$ cat src/rtl/noc_pkg.sv
// noc_pkg: shared definitions for the mesh router.
//   - Output direction encodings (E, W, N, S, Eject) as carried on out_dir.
//   - Flit type codes held in the low two bits of every flit.
//   - Bit offsets of the type and destination fields.
//   - Router FSM state encoding and small helpers for classifying flit types.
package noc_pkg;

  localparam logic [2:0] DIR_E     = 3'd0;
  localparam logic [2:0] DIR_W     = 3'd1;
  localparam logic [2:0] DIR_N     = 3'd2;
  localparam logic [2:0] DIR_S     = 3'd3;
  localparam logic [2:0] DIR_EJECT = 3'd4;

  typedef enum logic [1:0] {
    FT_SINGLE = 2'b00,
    FT_HEAD   = 2'b01,
    FT_BODY   = 2'b10,
    FT_TAIL   = 2'b11
  } flit_type_e;

  localparam int TYPE_W      = 2;
  localparam int TYPE_LSB    = 0;
  localparam int DSTX_LSB    = 2;
  // Offset of the Y field for the default 2-bit coordinate width; routers
  // built with another width use dsty_lsb() instead.
  localparam int NOC_COORD_W = 2;
  localparam int DSTY_LSB    = DSTX_LSB + NOC_COORD_W;

  typedef enum logic [1:0] {
    ST_IDLE,
    ST_REQ,
    ST_WAIT,
    ST_HOLD
  } ipu_state_e;

  function automatic int dsty_lsb(input int coord_w);
    return DSTX_LSB + coord_w;
  endfunction

  // Flit types that open a packet and therefore carry a routable header.
  function automatic logic starts_packet(input flit_type_e t);
    return (t == FT_SINGLE) || (t == FT_HEAD);
  endfunction

  // Flit types that close a packet and release the route lock.
  function automatic logic ends_packet(input flit_type_e t);
    return (t == FT_SINGLE) || (t == FT_TAIL);
  endfunction

endpackage

$ cat src/rtl/flit_fifo.sv
// flit_fifo: small first-word-fall-through flit buffer.
//   clk, reset (async, active-low)
//   push, push_data : write one flit (ignored when full)
//   pop             : discard the head flit (ignored when empty)
//   full, empty     : occupancy flags
//   head            : current head flit, zero when empty
//   count           : number of stored flits
// A flit written on one edge is visible on head only after that edge.
module flit_fifo #(
  parameter int DATA_W = 32,
  parameter int DEPTH  = 4
) (
  input  logic                     clk,
  input  logic                     reset,
  input  logic                     push,
  input  logic [DATA_W-1:0]        push_data,
  input  logic                     pop,
  output logic                     full,
  output logic                     empty,
  output logic [DATA_W-1:0]        head,
  output logic [$clog2(DEPTH):0]   count
);

  localparam int AW = $clog2(DEPTH);
  localparam logic [AW:0] FULL_CNT = (AW + 1)'(DEPTH);

  logic [DATA_W-1:0] mem [DEPTH];
  logic [AW-1:0]     wr_ptr_reg;
  logic [AW-1:0]     rd_ptr_reg;
  logic [AW:0]       count_reg;
  logic              do_push;
  logic              do_pop;

  assign full    = (count_reg == FULL_CNT);
  assign empty   = (count_reg == '0);
  assign count   = count_reg;
  assign do_push = push && !full;
  assign do_pop  = pop && !empty;
  assign head    = empty ? '0 : mem[rd_ptr_reg];

  // Storage carries no reset; stale contents are masked by the empty flag.
  genvar gi;
  generate
    for (gi = 0; gi < DEPTH; gi++) begin : g_entry
      always_ff @(posedge clk) begin
        if (do_push && (wr_ptr_reg == AW'(gi))) begin
          mem[gi] <= push_data;
        end
      end
    end
  endgenerate

  // DEPTH is a power of two, so pointers wrap by natural overflow.
  always_ff @(posedge clk or negedge reset) begin
    if (!reset) begin
      wr_ptr_reg <= '0;
      rd_ptr_reg <= '0;
      count_reg  <= '0;
    end else begin
      if (do_push) wr_ptr_reg <= wr_ptr_reg + 1'b1;
      if (do_pop)  rd_ptr_reg <= rd_ptr_reg + 1'b1;
      case ({do_push, do_pop})
        2'b10:   count_reg <= count_reg + 1'b1;
        2'b01:   count_reg <= count_reg - 1'b1;
        default: count_reg <= count_reg;
      endcase
    end
  end

endmodule

$ cat src/rtl/input_port_unit.sv
// input_port_unit: per-input-port front end of the 5-port mesh router.
//   clk, reset (async, active-low)
//   in_flit, in_valid, in_ready : upstream flit interface (in_ready = !full)
//   vc_alloc, out_dir           : one-cycle switch request and its direction
//   ack                         : registered grant for the previous request
//   flit_out                    : FIFO head flit towards the crossbar
//   drop_err                    : sticky flag for discarded orphan flits
// The head flit of each packet is XY-routed; the direction stays locked
// until the flit that closes the packet is popped (wormhole switching).
module input_port_unit
  import noc_pkg::*;
#(
  parameter int DATA_W  = 32,
  parameter int DEPTH   = 4,
  parameter int COORD_W = 2,
  parameter int MY_X    = 0,
  parameter int MY_Y    = 0
) (
  input  logic              clk,
  input  logic              reset,
  input  logic [DATA_W-1:0] in_flit,
  input  logic              in_valid,
  output logic              in_ready,
  output logic              vc_alloc,
  output logic [2:0]        out_dir,
  input  logic              ack,
  output logic [DATA_W-1:0] flit_out,
  output logic              drop_err
);

  localparam int CNT_W  = $clog2(DEPTH) + 1;
  localparam int DY_LSB = dsty_lsb(COORD_W);
  localparam logic [COORD_W-1:0] MY_X_C = COORD_W'(MY_X);
  localparam logic [COORD_W-1:0] MY_Y_C = COORD_W'(MY_Y);

  logic              fifo_full;
  logic              fifo_empty;
  logic [CNT_W-1:0]  fifo_count;
  logic [DATA_W-1:0] head;
  logic              push;
  logic              pop;
  logic              latch_dir;
  logic              drop_set;
  flit_type_e        head_type;
  logic [2:0]        head_route;

  ipu_state_e        state_reg, state_next;
  logic [2:0]        dir_reg;
  logic              drop_err_reg;

  assign in_ready = !fifo_full;
  assign push     = in_valid && in_ready;

  flit_fifo #(
    .DATA_W (DATA_W),
    .DEPTH  (DEPTH)
  ) u_fifo (
    .clk       (clk),
    .reset     (reset),
    .push      (push),
    .push_data (in_flit),
    .pop       (pop),
    .full      (fifo_full),
    .empty     (fifo_empty),
    .head      (head),
    .count     (fifo_count)
  );

  function automatic logic [2:0] xy_route(input logic [COORD_W-1:0] dx,
                                          input logic [COORD_W-1:0] dy);
    if (dx > MY_X_C)      return DIR_E;
    else if (dx < MY_X_C) return DIR_W;
    else if (dy > MY_Y_C) return DIR_N;
    else if (dy < MY_Y_C) return DIR_S;
    else                  return DIR_EJECT;
  endfunction

  assign head_type  = flit_type_e'(head[TYPE_LSB +: TYPE_W]);
  assign head_route = xy_route(head[DSTX_LSB +: COORD_W], head[DY_LSB +: COORD_W]);

  always_comb begin
    state_next = state_reg;
    pop        = 1'b0;
    latch_dir  = 1'b0;
    drop_set   = 1'b0;
    case (state_reg)
      ST_IDLE: begin
        if (!fifo_empty) begin
          if (starts_packet(head_type)) begin
            latch_dir  = 1'b1;
            state_next = ST_REQ;
          end else begin
            // Body/tail with no open packet: nothing to route it by.
            pop      = 1'b1;
            drop_set = 1'b1;
          end
        end
      end
      ST_REQ: state_next = ST_WAIT;
      ST_WAIT: begin
        if (ack) begin
          pop = 1'b1;
          if (ends_packet(head_type))
            state_next = ST_IDLE;
          else if ((fifo_count > CNT_W'(1)) || push)
            state_next = ST_REQ;
          else
            state_next = ST_HOLD;
        end else begin
          state_next = ST_REQ;
        end
      end
      ST_HOLD: begin
        if (!fifo_empty) state_next = ST_REQ;
      end
      default: state_next = ST_IDLE;
    endcase
  end

  always_ff @(posedge clk or negedge reset) begin
    if (!reset) begin
      state_reg    <= ST_IDLE;
      dir_reg      <= DIR_E;
      drop_err_reg <= 1'b0;
    end else begin
      state_reg <= state_next;
      if (latch_dir) dir_reg <= head_route;
      if (drop_set)  drop_err_reg <= 1'b1;
    end
  end

  // Decoded straight from the state register so reset drops it at once.
  assign vc_alloc = (state_reg == ST_REQ);
  assign out_dir  = dir_reg;
  assign flit_out = head;
  assign drop_err = drop_err_reg;

endmodule

$ cat config.mk
export PLATFORM = ihp-sg13g2
export DESIGN_NAME = input_port_unit
export DESIGN_NICKNAME = d
export VERILOG_FILES = /design/src/rtl/noc_pkg.sv /design/src/rtl/flit_fifo.sv /design/src/rtl/input_port_unit.sv
export SDC_FILE = /design/constraint.sdc
export NUM_CORES = 1
export LEC_CHECK = 0
export BUFFER_PORTS_ARGS = -buffer_cell sg13g2_buf_2
export CORE_UTILIZATION = 45
export DETAILED_ROUTE_END_ITERATION = 10
export PLACE_DENSITY = 0.75
export SYNTH_ARGS = -nofsm -noshare
export SYNTH_HDL_FRONTEND = slang
export SYNTH_SLANG_ARGS = --single-unit
$ cat constraint.sdc
create_clock -name clk -period 3.35 [get_ports clk]
set_input_delay 0.67 -clock clk [delete_from_list [all_inputs] [get_ports clk]]
set_output_delay 0.67 -clock clk [all_outputs]
set_load 0.05 [all_outputs]
# After elaboration in Yosys (flattened, before gate mapping)
# Memories as Yosys holds them, arrays and structs flattened.
# Index checks and enable logic that the tools add are counted.
# word_totals
register_bits	13
elab_cells	85
ramBits	128
n_memories	1
out_inout_bits	38
input_bits	36
# memory_table
memory	depth	width	read_ports	rd_clocked_by_memory_dff	write_ports	line_no	source
u_fifo.mem	4	32	1	0	1	flit_fifo.sv:27	logic [DATA_W-1:0] mem [DEPTH];
# op_classes
order_cmp	3
n_mux	36
n_addsub	4
n_reduce_logical	21
eq_ne	14
# op_table
operator	count
$mux W32	4
$reduce_or A32 Y1	3
$mux W1	18
$mux W2	9
$eq A2 B2 Y1 const B	6
$eq A2 B1 Y1 const B	4
$pmux W2 S4	1
$logic_and A1 B1 Y1	7
$logic_not A2 Y1	3
$mux W3	2
$ne A2 B2 Y1 const B	3
$pmux W3 S2	1
$add A2 B1 Y2 const B	2
$gt A2 B1 Y1 const B	2
$add A3 B1 Y3 const B	1
$eq A3 B3 Y1 const B	1
$gt A3 B1 Y1 const B	1
$logic_not A3 Y1	1
$logic_or A1 B1 Y1	3
$reduce_and A3 Y1	1
$sub A3 B1 Y3 const B	1
$logic_not A1 Y1	2
$pmux W1 S2	1
$reduce_bool A2 Y1	1

# Longest topological paths before layout
# Gate-level depths: netlist of the first run.
# logic_depth
word_depth	11
ltp_mapped	8

# By module
# A second synthesis of the first run with hierarchy kept.
# hier_totals
cells_unflattened	431
hier_area_um2	11911.5
# by_module_without_submodules
module	area_each_um2	cells_per_inst	seq_area_each_um2	n_inst
flit_fifo	11385.4	399	6613.5	1
input_port_unit	526.2	32	244.9	1

# Least setup slack after synthesis of the first run
# OpenSTA, ideal clock, no wires.
# synth_path
path_kind	flip-flop to output port
start	register u_fifo.rd_ptr_reg[0]
end	output port flit_out[12]
path_buffers	3
arrival_ps	1167
required_time_ps	2680
path_slack_ps	1513
stages_incl_launch_ff	6
path_cell_list	dfrbpq_1 > buf_16 > buf_4 > buf_4 > mux4_1 > nor2b_1
# synth_between
elab_chain_cells	2
# synth_rtl
element	line_no	source
start: declaration	flit_fifo.sv:29	logic [AW-1:0] rd_ptr_reg;
start signal: assignment	flit_fifo.sv:61	if (do_pop) rd_ptr_reg <= rd_ptr_reg + 1'b1;
$mem_v2 Z4 W32	--	
$mux W32	flit_fifo.sv:39	assign head = empty ? '0 : mem[rd_ptr_reg];
end: declaration	input_port_unit.sv:27	output logic [DATA_W-1:0] flit_out,
# Every way passes these cells.

# Worst setup path in the final report of the first run
# layout_path
start	register u_fifo.count_reg[0], in the netlist u_fifo.count[0]
end	output port flit_out[17]
# layout_between
elab_chain_cells	2
# layout_rtl
element	line_no	source
start: declaration	flit_fifo.sv:30	logic [AW:0] count_reg;
start signal: assignment	flit_fifo.sv:63	2'b10: count_reg <= count_reg + 1'b1;
start signal: assignment	flit_fifo.sv:64	2'b01: count_reg <= count_reg - 1'b1;
start signal: assignment	flit_fifo.sv:65	default: count_reg <= count_reg;
$logic_not A3 Y1	flit_fifo.sv:35	assign empty = (count_reg == '0);
$mux W32	flit_fifo.sv:39	
# Every way passes these cells.

==> flow_metrics.py, run 1 <==
metrics = {
    "timing": {
        "slew-limit-headroom": 0.721,
        "finClkSkew_ps": 4.61,
        "slew_viol_final": 0,
        "drv_fanout": 1,
        "fmax_ghz": 0.418,
        "worst_pin_slew_ps": 700,
        "hold_viol": 0,
        "tns_ps": 0,
        "fin_crit_ps": 2390,
        "finalCritPeriodShare": 0.714,
        "finalSetupViolations": 0,
        "rsz0062_at_grt": "false",
    },
    "grt": {
        "grt_start_max_net_pins": 17,
        "grt_usage": 0.0717,
        "grt_pass1_vias": 4415,
        "grt_pass1_wl_um": 31400,
        "use_metal2": 0.179,
        "antenna_found_initial": 0,
        "grt_remaining_overflow": 0,
        "busiest_layer": "Metal2",
        "use_metal4": 0,
        "metal3_usage": 0.114,
    },
    "clock_network": {
        "root_buffer": "buf_8",
        "clk_pin_slew_ps": 30,
        "cts.sinks": 140,
        "cts_tree": "done",
        "clk_path_buf_depth": 3,
        "postCtsResizedCells": 0,
        "cts_setup_buffers": 0,
        "htreeDepth": 5,
        "cts_buffers": 49,
        "hold_buffers": 0,
        "insertion_delay_ps": 370,
    },
    "critical_path": {
        "reg2reg_to": "u_fifo.mem[2][28]",
        "crit_fanout": 8,
        "cp-start-kind": "register",
        "crit_type": "register to output pin",
        "r2r-start": "u_fifo.count[0]",
        "slowest_stage": "nor3_1",
        "cp-end-kind": "output pin",
        "critPathMaxStageDelay_ps": 400,
        "critPathArrivalTime_ps": 1720,
        "cp.required_ps": 2680,
        "ff2ff_path_depth": 5,
        "crit_chain": "nor3_1, buf_2, buf_1, nor2b_1, buf_2",
        "crit_top_cell": "buf_2",
        "worst-r2r-setup-slack_ps": 1650,
    },
    "die": {
        "dieArea_um2": 38700,
        "die_y_um": 197,
        "die_w_um": 197,
        "num_rows": 42,
        "core_area_um2": 25600,
        "boundaryPins": 74,
        "taps": 0,
        "start_util": 0.460,
    },
    "final_layout": {
        "num-nets-final": 711,
        "area_growth_pct": 24.7,
        "diodes": 0,
        "largest_register_ffs": 128,
        "layout_common_cells": "dfrbpq_1, mux2_1, tiehi",
        "final_common_cell": "dfrbpq_1",
        "drive_above_1_share": 0.188,
    },
    "worst_hold_path": {
        "worstHoldPathCells": 1,
        "min_path_type": "register to register",
        "hp-start": "drop_err",
        "worstHoldEndpoint": "drop_err",
    },
    "route": {
        "wl_metal2_um": 11000,
        "metal4_length_um": 223,
        "routed_via_density": 5.67,
        "drt_iter0_drc": 204,
        "post-route-drc-count": 0,
        "postRouteAntennaNets": 0,
        "firstDrtPassIters": 6,
        "vias": 3886,
        "metal3_length_um": 8860,
        "wl_um": 20100,
        "wire_per_inst_um": 29.3,
    },
    "logic_synthesis": {
        "synthMuxAreaShare": 0.307,
        "synth-xor-area-share": 0.00862,
        "synth_compound_area_frac": 0.00800,
        "yosys.area_share.simple": 0.0516,
        "yosysSeqAreaShare": 0.582,
        "synth_comb_area_leader": "multiplexers",
        "synth-seq-cells": 140,
        "yosysUniqueCellTypes": 30,
        "synth_area_um2": 11800,
        "yosysWarnings": 1,
        "syn-instance-count": 424,
        "avgSynthCellArea_um2": 27.8,
        "ys.flop_type": "dfrbpq_1",
    },
    "placement": {
        "gp_congestion": 0.493,
        "numPortBuffers": 72,
        "dp.final_hpwl_um": 14300,
    },
    "status": {
        "run_status": "finished with violations",
        "violations": "max-fanout violations",
    },
    "flow_run": {
        "drv_cap": 0,
    },
}
[kinds of logic (layout without fill, tap and decap cells)]
logic type / after synthesis / in the layout
xor gates and xnor gates: 7 / 7
buffers and inverters: 36 / 170
DFF: 140 / 140
and+or+nand+nor: 66 / 66
AOI/OAI and AO/OA: 9 / 9
other: 2 / 129
muxes: 164 / 164
[how the worst max path moves through the flow]
| stage | start | to | slack [ps] |
|---|---|---|---|
| floorplan | u_fifo.rd_ptr_reg[0] | flit_out[12] | 1510 |
| global placement | in_valid | u_fifo.mem[2][25] | 1260 |
| detailed placement | in_valid | u_fifo.mem[2][27] | 1310 |
| CTS | u_fifo.count[0] | flit_out[17] | 920 |
| global route | u_fifo.count[0] | flit_out[17] | 790 |
| finish | u_fifo.count[0] | flit_out[17] | 960 |
[worst max-delay path, delay by kind of cell, from the launching register on]
kind                   cells  cell delay [ps]
AND/OR/NAND/NOR            2              490
flip-flops                 1              240
buffers and inverters      3              620
[per-layer routing]
| metal | vias to the layer above | share of wire |
|---|---|---|
| Metal5 | - | 0 |
| Metal4 | 0 | 0.011 |
| Metal3 | 39 | 0.44 |
| Metal2 | 1770 | 0.55 |
| Metal1 | 2077 | - |
[final cells by class]
cell class                 instances  area [um2]
clock inverter                    12        65.3
clock buffer                      49        1500
multi-input combinational        246        4420
timing repair buffer             105         896
sequential                       140        6860
fill                            1259       10900
inverter                           4        21.8
tie                              129         936
[synth_stat cells, types with 3 or more instances]
cell type,number,area share
dfrbpq_1,140,0.58
mux2_1,132,0.20
nor2b_1,33,0.025
mux4_1,32,0.10
buf_4,10,0.012
buf_2,9,0.0069
buf_8,7,0.014
nor2_1,7,0.0043
xnor2_1,7,0.0086
buf_1,5,0.0031
o21ai_1,5,0.0038
inv_1,4,0.0018
nand3_1,4,0.0031
nand2_1,3,0.0018
nand2b_1,3,0.0023
nand4_1,3,0.0028
[per-stage QoR]
| step | setup slack, ps | cell area, um2 | util | hold slack (ps) | cells |
|---|---|---|---|---|---|
| after floorplan | 1510 | 12700 | - | 299 | 551 |
| after global placement | 1260 | 13100 | 0.513 | 274 | 624 |
| after detailed placement | 1310 | 13100 | 0.513 | 283 | 624 |
| after CTS | 916 | 14700 | 0.574 | 289 | 685 |
| after global routing | 788 | 14700 | 0.574 | 305 | 685 |
| final | 960 | 14700 | 0.574 | 287 | 685 |
Power of run 1 is left out: the tool's default activity adds up to more than one toggle a clock period on the data nets, which glitch-free logic cannot reach.
==> run 2: changes to the inputs <==
--- a/config.mk
+++ b/config.mk
@@ -8,7 +8,7 @@
 export BUFFER_PORTS_ARGS = -buffer_cell sg13g2_buf_2
 export CORE_UTILIZATION = 45
 export DETAILED_ROUTE_END_ITERATION = 10
-export PLACE_DENSITY = 0.75
+export PLACE_DENSITY = 0.77
 export SYNTH_ARGS = -nofsm -noshare
 export SYNTH_HDL_FRONTEND = slang
 export SYNTH_SLANG_ARGS = --single-unit
==> constraint.sdc (replaced) <==
create_clock -name clk -period 2 [get_ports clk]
set_input_delay 0.4 -clock clk [delete_from_list [all_inputs] [get_ports clk]]
set_output_delay 0.4 -clock clk [all_outputs]
set_load 0.05 [all_outputs]
==> run 2 against run 1 <==
Compared with the run above:
- the run still ends with max-fanout violations unresolved
- via count grew 0.87%
- critical path depth is the same
- sequential share of layout area shrank 0.32 points
- clock-buffer cell count is the same
- cell count grew 1.0%
- utilization grew 0.41 points
- register-to-register slack lost 1100 ps
- die area is the same
- non-clock buffer count grew 7
- critical path type unchanged
- largest cell class unchanged
- highest routed layer unchanged
==> flow_metrics.py, run 2 (synthesis gave the netlist of run 1 again) <==
metrics = {
    "critical_path": {
        "cp-end-kind": "output pin",
        "cp.required_ps": 1600,
        "crit_chain": "nor3_1, buf_1, buf_1, nor2b_1, buf_2",
        "crit_fanout": 8,
        "slowest_stage": "dfrbpq_1",
        "crit_top_cell": "buf_1",
        "cp-start-kind": "register",
        "crit_type": "register to output pin",
        "critPathMaxStageDelay_ps": 250,
        "critPathArrivalTime_ps": 1430,
    },
    "final_layout": {
        "largest_register_ffs": 128,
        "final.fill_count": 1235,
        "diodes": 0,
        "drive_above_1_share": 0.202,
        "area_growth_pct": 25.6,
        "layout_common_cells": "dfrbpq_1, mux2_1, tiehi",
        "num-nets-final": 718,
        "final_common_cell": "dfrbpq_1",
    },
    "timing": {
        "drv_fanout": 1,
        "finalSetupViolations": 0,
        "slew_viol_final": 0,
        "fmax_ghz": 0.548,
        "finClkSkew_ps": 14.5,
        "finalCritPeriodShare": 0.913,
        "slew-limit-headroom": 0.879,
        "hold_viol": 0,
        "tns_ps": 0,
        "rsz0062_at_grt": "false",
        "worst_pin_slew_ps": 302,
        "fin_crit_ps": 1830,
    },
    "route": {
        "vias": 3920,
        "metal3_length_um": 8930,
        "drt_iter0_drc": 137,
        "post-route-drc-count": 0,
        "wl_metal2_um": 11200,
        "firstDrtPassIters": 4,
        "postRouteAntennaNets": 0,
        "routed_via_density": 5.66,
        "wire_per_inst_um": 29.2,
        "wl_um": 20200,
        "metal4_length_um": 105,
    },
    "status": {
        "violations": "max-fanout violations",
        "run_status": "finished with violations",
    },
    "placement": {
        "dp.final_hpwl_um": 14700,
        "gp_congestion": 0.495,
        "numPortBuffers": 72,
    },
    "die": {
        "dieArea_um2": 38700,
        "boundaryPins": 74,
        "die_w_um": 197,
        "core_area_um2": 25600,
        "num_rows": 42,
        "die_y_um": 197,
        "taps": 0,
        "start_util": 0.460,
    },
    "grt": {
        "grt_remaining_overflow": 0,
        "antenna_found_initial": 0,
        "grt_start_max_net_pins": 17,
        "grt_pass1_wl_um": 31700,
        "grt_usage": 0.0724,
        "grt_pass1_vias": 4444,
    },
    "flow_run": {
        "drv_cap": 0,
    },
    "clock_network": {
        "cts_setup_buffers": 0,
        "insertion_delay_ps": 370,
        "clk_pin_slew_ps": 30,
        "htreeDepth": 5,
        "postCtsResizedCells": 0,
        "cts_tree": "done",
        "hold_buffers": 0,
        "root_buffer": "buf_8",
        "clk_path_buf_depth": 3,
        "cts_buffers": 49,
        "cts.sinks": 140,
    },
    "worst_hold_path": {
        "min_path_type": "primary input to async pin",
    },
}
## run 2: changes by cell type in the layout (fill, tap and decap cells not counted)
cell and delta:
buf_2 +7, buf_1 -3, buf_8 +2, buf_4 +1
dfrbpq_1 -1, dfrbpq_2 +1
## run 2: through the flow
stage                util  area [um2]  instances  hold slack (ps)  setup slack (ps)
floorplan               -       12700        551              299               433
global placement    0.516       13200        631              273               484
detailed placement  0.516       13200        631              275               419
CTS                 0.578       14800        692              224              15.9
global route        0.578       14800        692              209              24.4
finish              0.578       14800        692              245               175
## run 2: worst max-delay path, delay by kind of cell (launching register included)
kind,cells,cell delay [ps]
buf+inv,3,510
flops,1,250
simple gates,2,290
## run 2: area by class of cell
| class | count | area [um2] | area share |
|---|---|---|---|
| clock buffer | 49 | 1500 | 0.102 |
| clock inverter | 12 | 65.3 | 0.00441 |
| inverter | 4 | 21.8 | 0.00147 |
| multi-input combinational | 246 | 4420 | 0.298 |
| sequential | 140 | 6860 | 0.463 |
| tie | 129 | 936 | 0.0632 |
| timing repair buffer | 112 | 1000 | 0.0675 |
## run 2: per-layer routing
layer | GRT usage | part of all wire | vias to the layer above
Metal1 | - | - | 2080
Metal2 | 0.179 | 0.55 | 1818
Metal3 | 0.117 | 0.44 | 22
Metal4 | 0 | 0.0052 | 0
Metal5 | 0 | 0 | -
## run 2: worst paths after layout
path	startpoint	end	slack [ps]	cells past startpoint
max in group asynchronous	reset	u_fifo.wr_ptr_reg[1]	1460	2
hold / removal	reset	drop_err	250	1
setup / recovery	u_fifo.count[0]	flit_out[8]	170	5
setup reg to reg	u_fifo.count[0]	u_fifo.mem[1][30]	520	6
min in group clk	in_flit[23]	u_fifo.mem[2][23]	250	2
hold reg to reg	drop_err	drop_err	280	1
Power of run 2 is left out for the same reason.
==> run 3: changes to the inputs <==
--- a/config.mk
+++ b/config.mk
@@ -5,7 +5,7 @@
 export SDC_FILE = /design/constraint.sdc
 export NUM_CORES = 1
 export LEC_CHECK = 0
-export BUFFER_PORTS_ARGS = -buffer_cell sg13g2_buf_2
+export BUFFER_PORTS_ARGS = -buffer_cell sg13g2_buf_4
 export CORE_UTILIZATION = 45
 export DETAILED_ROUTE_END_ITERATION = 10
 export PLACE_DENSITY = 0.77
==> run 3 against run 2 <==
Compared with the run above:
- the run still ends with max-fanout violations unresolved
- cell count grew 0.29%
- maximum frequency shrank 1.8%
- register-to-register slack gained 40 ps
- flip-flop and latch count is the same
- first-iteration DRC count grew 13%
- via count shrank 0.92%
- hold slack lost 14 ps
- critical endpoint is now flit_out[21]
- worst setup slack lost 34 ps
- critical path depth is the same
- die area is the same
- sequential share of layout area shrank 1.3 points
- clock-buffer cell count is the same
==> flow_metrics.py, run 3 (synthesis gave the netlist of run 1 again) <==
metrics = {
    "route": {
        "metal4_length_um": 62,
        "metal3_length_um": 8920,
        "vias": 3884,
        "wire_per_inst_um": 28.7,
        "firstDrtPassIters": 4,
        "postRouteAntennaNets": 0,
        "drt_iter0_drc": 155,
        "post-route-drc-count": 0,
        "wl_um": 19900,
        "wl_metal2_um": 11000,
        "routed_via_density": 5.60,
    },
    "timing": {
        "finalSetupViolations": 0,
        "tns_ps": 0,
        "slew_viol_final": 0,
        "rsz0062_at_grt": "false",
        "hold_viol": 0,
        "finalCritPeriodShare": 0.930,
        "slew-limit-headroom": 0.877,
        "drv_fanout": 1,
        "finClkSkew_ps": 6.47,
        "fmax_ghz": 0.538,
        "fin_crit_ps": 1860,
        "worst_pin_slew_ps": 307,
    },
    "critical_path": {
        "crit_fanout": 8,
        "cp-start-kind": "register",
        "crit_type": "register to output pin",
        "cp-end-kind": "output pin",
        "cp.required_ps": 1600,
        "worst-r2r-setup-slack_ps": 560,
        "critPathArrivalTime_ps": 1460,
    },
    "grt": {
        "grt_remaining_overflow": 0,
        "grt_start_max_net_pins": 17,
        "antenna_found_initial": 0,
        "grt_pass1_vias": 4460,
        "metal3_usage": 0.116,
        "use_metal4": 0,
        "use_metal2": 0.177,
        "grt_pass1_wl_um": 31400,
        "busiest_layer": "Metal2",
        "grt_usage": 0.0716,
    },
    "clock_network": {
        "clk_path_buf_depth": 3,
        "cts_setup_buffers": 0,
        "htreeDepth": 5,
        "cts.sinks": 140,
        "insertion_delay_ps": 370,
        "cts_buffers": 49,
        "root_buffer": "buf_8",
        "hold_buffers": 0,
        "clk_pin_slew_ps": 20,
        "cts_tree": "done",
        "postCtsResizedCells": 0,
    },
    "die": {
        "taps": 0,
        "dieArea_um2": 38700,
        "die_y_um": 197,
        "die_w_um": 197,
        "num_rows": 42,
        "core_area_um2": 25600,
        "start_util": 0.460,
        "boundaryPins": 74,
    },
    "status": {
        "violations": "max-fanout violations",
        "run_status": "finished with violations",
    },
    "final_layout": {
        "largest_register_ffs": 128,
        "multi_input_area_um2": 4420,
        "area_growth_pct": 29.1,
        "num-nets-final": 720,
        "layout_common_cells": "dfrbpq_1, mux2_1, tiehi",
        "final.fill_count": 1246,
        "drive_above_1_share": 0.202,
        "regArea_um2": 6860,
        "final_common_cell": "dfrbpq_1",
        "diodes": 0,
        "final_util": 0.594,
    },
    "placement": {
        "numPortBuffers": 72,
        "dp.final_hpwl_um": 14700,
        "gp_congestion": 0.493,
    },
    "worst_hold_path": {
        "min_path_type": "primary input to async pin",
    },
    "flow_run": {
        "drv_cap": 0,
    },
}
-- run 3: changes by cell type in the layout (fill, tap and decap cells not counted), sizes merged --
| cell | change |
|---|---|
| buf | +2 |
-- run 3: metal layers --
layer	vias to the layer above	part of all wire
Metal4	0	0.0031
Metal1	2086	-
Metal2	1787	0.55
Metal5	-	0
Metal3	11	0.45
-- run 3: final cells by class --
class | count | area share
Clock buffer | 49 | 0.0988
Clock inverter | 12 | 0.00429
Inverter | 4 | 0.00143
Multi-Input combinational cell | 246 | 0.290
Sequential cell | 140 | 0.451
Tie cell | 129 | 0.0615
Timing Repair Buffer | 114 | 0.0931
-- run 3: worst max-delay path, stage by stage, from the launching register on --
cell	delay (ps)
dfrbpq_1	280
buf_2	220
buf_8	150
mux4_1	240
nor2b_1	80
buf_4	110
-- run 3: final timing paths --
kind / from / to / depth (start not counted)
worst min register to register: drop_err / drop_err / 1
worst max-delay path: u_fifo.rd_ptr_reg[0] / flit_out[21] / 5
min in group clk: in_flit[31] / u_fifo.mem[2][31] / 2
max in group asynchronous: reset / u_fifo.wr_ptr_reg[0] / 2
worst max register to register: u_fifo.count[0] / u_fifo.mem[2][5] / 6
worst min-delay path: reset / state_reg[1] / 1
-- run 3: through the flow --
stage	worst slack, ps	instances	hold slack [ps]	area [um2]
2_1_floorplan	433	551	299	12700
3_3_place_gp	500	633	276	13600
3_5_place_dp	486	633	278	13600
4_1_cts	72.2	694	204	15200
5_1_grt	27.7	694	194	15200
6_report	141	694	231	15200
Power of run 3 is left out for the same reason.
